==> src/rtl/mips_pkg.sv <==
// Shared definitions for the MIPS memory subsystem: arbiter state encoding,
// the default data-port streak limit and a small saturating-counter helper.
package mips_pkg;

  typedef enum logic [1:0] {
    IDLE    = 2'd0,
    IF_WAIT = 2'd1,
    DM_WAIT = 2'd2,
    DONE    = 2'd3
  } arb_state_t;

  // Back-to-back data grants tolerated while a fetch is waiting (legal 1..15)
  localparam int unsigned MAX_DM_STREAK_DEFAULT = 4;

  // Width of the streak counter; fixes the upper bound of MAX_DM_STREAK
  localparam int unsigned STREAK_W = 4;

  // Increment that sticks at the limit instead of wrapping
  function automatic logic [STREAK_W-1:0] satInc(input logic [STREAK_W-1:0] value,
                                                 input logic [STREAK_W-1:0] limit);
    return (value < limit) ? value + 1'b1 : limit;
  endfunction

endpackage

==> src/rtl/mem_arbiter.sv <==
// Two-port (instruction fetch / data) arbiter in front of a single unified
// memory. Data accesses normally win, but a pending fetch is guaranteed a
// slot after MAX_DM_STREAK consecutive data grants so the pipeline front end
// cannot starve. One access is outstanding at a time; every access ends with
// a one-cycle DONE state carrying the served port's ready pulse.
module mem_arbiter
  import mips_pkg::*;
#(
  parameter int unsigned MAX_DM_STREAK = MAX_DM_STREAK_DEFAULT,
  parameter int unsigned ADDR_W        = 30
) (
  input  logic              clk,
  input  logic              rst_n,

  input  logic              if_req,
  input  logic [ADDR_W-1:0] if_addr,
  output logic [31:0]       if_rdata,
  output logic              if_ready,

  input  logic              dm_req,
  input  logic              dm_we,
  input  logic [ADDR_W-1:0] dm_addr,
  input  logic [31:0]       dm_wdata,
  output logic [31:0]       dm_rdata,
  output logic              dm_ready,

  output logic              mem_req,
  output logic              mem_we,
  output logic [ADDR_W-1:0] mem_addr,
  output logic [31:0]       mem_wdata,
  input  logic [31:0]       mem_rdata,
  input  logic              mem_ack,

  output logic              stall_f,
  output logic              stall_m,
  output logic              proto_err
);

  localparam logic [STREAK_W-1:0] C_MAX_STREAK = STREAK_W'(MAX_DM_STREAK);

  arb_state_t          r_state;
  logic [STREAK_W-1:0] r_streak;
  logic                r_memReq;
  logic                r_memWe;
  logic [ADDR_W-1:0]   r_memAddr;
  logic [31:0]         r_memWdata;
  logic [31:0]         r_ifRdata;
  logic [31:0]         r_dmRdata;
  logic                r_ifReady;
  logic                r_dmReady;
  logic                r_protoErr;

  logic                w_fetchStarved;
  logic                w_grantDm;
  logic                w_grantIf;

  // Grant selector: data wins unless the fetch has already waited out a full streak
  always_comb begin
    w_fetchStarved = if_req && (r_streak == C_MAX_STREAK);
    w_grantDm      = dm_req && !w_fetchStarved;
    w_grantIf      = !w_grantDm && if_req;
  end

  // Arbiter FSM; every memory-side and requester-side output is registered here
  always_ff @(posedge clk or negedge rst_n) begin
    if (!rst_n) begin
      r_state    <= IDLE;
      r_streak   <= '0;
      r_memReq   <= 1'b0;
      r_memWe    <= 1'b0;
      r_memAddr  <= '0;
      r_memWdata <= '0;
      r_ifRdata  <= '0;
      r_dmRdata  <= '0;
      r_ifReady  <= 1'b0;
      r_dmReady  <= 1'b0;
      r_protoErr <= 1'b0;
    end else begin
      unique case (r_state)
        IDLE: begin
          // An ack here belongs to no access (e.g. one abandoned by reset)
          if (mem_ack) begin
            r_protoErr <= 1'b1;
          end
          if (w_grantDm) begin
            r_state    <= DM_WAIT;
            r_memReq   <= 1'b1;
            r_memWe    <= dm_we;
            r_memAddr  <= dm_addr;
            r_memWdata <= dm_wdata;
            r_streak   <= if_req ? satInc(r_streak, C_MAX_STREAK) : '0;
          end else if (w_grantIf) begin
            r_state    <= IF_WAIT;
            r_memReq   <= 1'b1;
            r_memWe    <= 1'b0;
            r_memAddr  <= if_addr;
            r_memWdata <= '0;
            r_streak   <= '0;
          end
        end
        IF_WAIT: begin
          if (mem_ack) begin
            r_ifRdata <= mem_rdata;
            r_memReq  <= 1'b0;
            r_ifReady <= 1'b1;
            r_state   <= DONE;
          end
        end
        DM_WAIT: begin
          if (mem_ack) begin
            // Stores leave the previous load data visible
            if (!r_memWe) begin
              r_dmRdata <= mem_rdata;
            end
            r_memReq  <= 1'b0;
            r_dmReady <= 1'b1;
            r_state   <= DONE;
          end
        end
        DONE: begin
          if (mem_ack) begin
            r_protoErr <= 1'b1;
          end
          r_ifReady <= 1'b0;
          r_dmReady <= 1'b0;
          r_state   <= IDLE;
        end
        default: begin
          r_state <= IDLE;
        end
      endcase
    end
  end

  assign mem_req   = r_memReq;
  assign mem_we    = r_memWe;
  assign mem_addr  = r_memAddr;
  assign mem_wdata = r_memWdata;
  assign if_rdata  = r_ifRdata;
  assign if_ready  = r_ifReady;
  assign dm_rdata  = r_dmRdata;
  assign dm_ready  = r_dmReady;
  assign proto_err = r_protoErr;

  // Requesters freeze while their access is outstanding
  assign stall_f = if_req & ~r_ifReady;
  assign stall_m = dm_req & ~r_dmReady;

endmodule

==> config.mk <==
export PLATFORM = asap7
export DESIGN_NAME = mem_arbiter
export DESIGN_NICKNAME = d
export VERILOG_FILES = /design/src/rtl/mips_pkg.sv /design/src/rtl/mem_arbiter.sv
export SDC_FILE = /design/constraint.sdc
export NUM_CORES = 1
export LEC_CHECK = 0
export ABC_AREA = 0
export BUFFER_PORTS_ARGS = -buffer_cell BUFx3_ASAP7_75t_R
export CAP_MARGIN = 20
export CORE_MARGIN = 2
export CORE_UTILIZATION = 57
export CORNER = WC
export CTS_BUF_LIST = BUFx4_ASAP7_75t_R
export DETAILED_ROUTE_END_ITERATION = 10
export GPL_ROUTABILITY_DRIVEN = 1
export HOLD_SLACK_MARGIN = 15.0
export PLACE_DENSITY = 0.89
export SKIP_LAST_GASP = 1
export SYNTH_ARGS = -nofsm -noshare
export SYNTH_HDL_FRONTEND = slang
export SYNTH_SLANG_ARGS = --single-unit
==> constraint.sdc <==
# times in ps, capacitances in fF
create_clock -name clk -period 780 [get_ports clk]
set_clock_uncertainty 10 [all_clocks]
set_input_delay 39 -clock clk [delete_from_list [all_inputs] [get_ports clk]]
set_output_delay 39 -clock clk [all_outputs]
set_load 3 [all_outputs]
==> metrics.txt <==
Buf/Inv on CP 2; Crit Path Max Fanout 46; most frequent standard cell in the layout excluding fill and tap cells BUFx2; status finished clean; via-per-instance ratio 6.79; Relative slew margins 7.76%; CTS clock-pin slew for the worst setup and hold paths 42 ps; GR Layer Usage M2 22.9%; Synth-to-Final Area Change 56.1%; PnR Total Power 0.000968 W; number of global-route vias before repair 8179; detailed-route DRC error count 0; I/O Buffers 262; hold-fix buffer count after cts 225; share of layout cells above drive strength 1 50.4%; Synth Warn # 1; Setup TNS Final 0 ps; count of fill cells added during filler insertion 453; Min Clock Period, post-route 588 ps; final setup vio count 0; cell class contributing the biggest share of worst-path delay compound AO/OA/AOI/OAI gates; standard cell area after detailed placement 119 um^2; number of vias in the routed layout 9972; classification of the worst setup path reg -> reg; achievable clock frequency 1700 MHz; final antenna-violating net count 0; M3 Use GR 27.5%; Core Rows 47; Max IR drop VDD 0.00234 V; final routed wire length divided by cell count 2.52 um; worst setup slack for register-to-register paths 192 ps; required time at the worst-slack endpoint 850 ps; Cell Chain, Critical Path NAND2x2, OA31x2, BUFx3, AND3x1, BUFx2, AO21x1; Routability Congestion 0.566; Fin. Hold Viols 0; number of library cell types mapped by synthesis 24; all-layer global routing usage 12.8%; count of TritonRoute iterations in the first routing pass 4; unrepaired setup endpoints after global routing no; Max Cap Violations 0; post-route cell area 148 um^2; horizontal die dimension 16.9 um; critical path's slowest cell OA31x2; most frequent cells in the layout 351 x BUFx2, 263 x BUFx3, 138 x INVx1; sequential-to-total area share from yosys stat 54.5%; power density of the placed cells 6550 nW/um^2; final count of pins violating max slew 0; CTS Root Buffer Type BUFx4; largest net degree at the start of global routing 72; Tcrit/Tclk final 75.4%; Syn Area/Cell 0.143 um^2; number of sinks on the clock net 136; LEAKAGE 1550 nW; Num CTS Buffers 17; cell area after synthesis 94.6 um^2; arrival time of data at the critical path endpoint 658 ps; total overflow reported by the global router 0; maximum cell stage delay along the critical path 142 ps; number of violations reported at the end of detailed-routing iteration 0 446; TritonCTS clock tree built; final net count 1493; wire length of the first global-routing pass 4550 um; number of I/O pins 263; instance count of the mapped netlist 661; core occupancy in the finished layout 91.0%; Setup Buffers After CTS 0; grt peak-use layer M3; routing usage on M4 6.58%; Floorplan Core Area 162 um^2; detailed-route wire length 3710 um; initial cell density of the core 58.3%; maximum buffer depth of the clock tree 2; die height 16.9 um; Worst Setup Start Kind register; Yosys reg bits 136; worst slack, placed 263 ps; setup ws final 192 ps; transition time of the tightest slew-check pin 295 ps; full die area 285 um^2; Min-Delay Path Class in -> reg; critical path capture point type register; final antenna diode count 0; clock insertion delay at the later pin of the skew report 111 ps; Final HPWL DP 1790 um; level count of the clock H-tree 4
synth_stat cells:
master / n / area share (%)
XOR2x2: 1 / 0.17
AO221x1: 1 / 0.15
BUFx3: 14 / 1.3
OA31x2: 1 / 0.23
TIEHIx1: 1 / 0.046
AOI21x1: 3 / 0.37
AO21x1: 102 / 9.4
OA211x2: 30 / 3.7
OR3x1: 61 / 5.6
AND2x4: 2 / 0.31
INVx1: 138 / 6.4
BUFx4f: 2 / 0.25
AO31x2: 1 / 0.25
NOR2x1: 64 / 5.9
OA21x2: 5 / 0.54
BUFx2: 24 / 1.8
OAI21x1: 2 / 0.25
AND2x2: 2 / 0.18
BUFx6f: 31 / 4.8
NAND2x1: 1 / 0.092
AND3x1: 36 / 3.3
NAND2x2: 1 / 0.15
DFFASRHQNx1: 136 / 54
AND4x1: 2 / 0.22
worst reg2reg max path, delay by kind of cell, from the launching register on:
family / cells / stage delay [ps]
buffers and inverters: 2 / 156
flip-flops: 1 / 130
AO/OA/AOI/OAI: 2 / 167
AND/OR/NAND/NOR: 2 / 96
flip-flops by register name, indices dropped and copies added, names as in the netlist:
register	count
dm_rdata	32
if_rdata	32
mem_wdata	32
mem_addr	30
r_streak	3
r_state	2
dm_ready	1
if_ready	1
mem_req	1
mem_we	1
proto_err	1
area by class of cell:
class	count	area [um^2]	area share [%]
clock inverter	14	1.24	0.839
multi-input combinational	315	29.3	19.8
inverter	138	6.04	4.09
sequential	136	51.6	34.9
clock buffer	17	1.74	1.17
timing repair buffer	619	49.2	33.3
tap	94	2.74	1.86
tie	136	5.95	4.03
stage by stage:
stage | hold WS (ps) | std cells
floorplan | 0.752 | 796
global placement | 64.5 | 1088
detailed placement | 64.9 | 1088
CTS | -40.9 | 1344
global route | 12.5 | 1469
finish | 17.0 | 1469
cell families (layout without fill, tap and decap cells):
group,Yosys count,in the layout,synth area share [%]
xor+xnor,1,1,0.169
simple gates,169,169,15.8
other cells,1,136,0.0462
flops,136,136,54.5
compound gates,145,145,14.9
buf+inv,209,788,14.5
path summary, 6_finish.rpt:
check                             from            end  depth (start not counted)
setup / recovery           r_streak[0]   mem_wdata[3]                          6
hold / removal             if_addr[13]   mem_addr[13]                          4
setup reg to reg           r_streak[0]   mem_wdata[3]                          6
max in group asynchronous        rst_n    dm_rdata[9]                          5
min in group asynchronous        rst_n  mem_wdata[20]                          5
hold reg to reg              proto_err      proto_err                          1
layer usage:
layer | up-vias | routed length [um]
M2 | 4998 | 867
M3 | 1395 | 1890
M6 | 0 | 7
M5 | 2 | 265
M4 | 246 | 673
M1 | 3331 | -
M7 | - | 0
where the power goes:
| group | switching (W) | internal (W) | leakage [nW] |
|---|---|---|---|
| logic | 0.000274 | 0.000269 | 1180 |
| clock network | 0.0000641 | 0.0000361 | 43.0 |
| registers | 0.0000506 | 0.000273 | 321 |
| total | 0.000389 | 0.000578 | 1550 |
(Power assumes the default switching activity.)
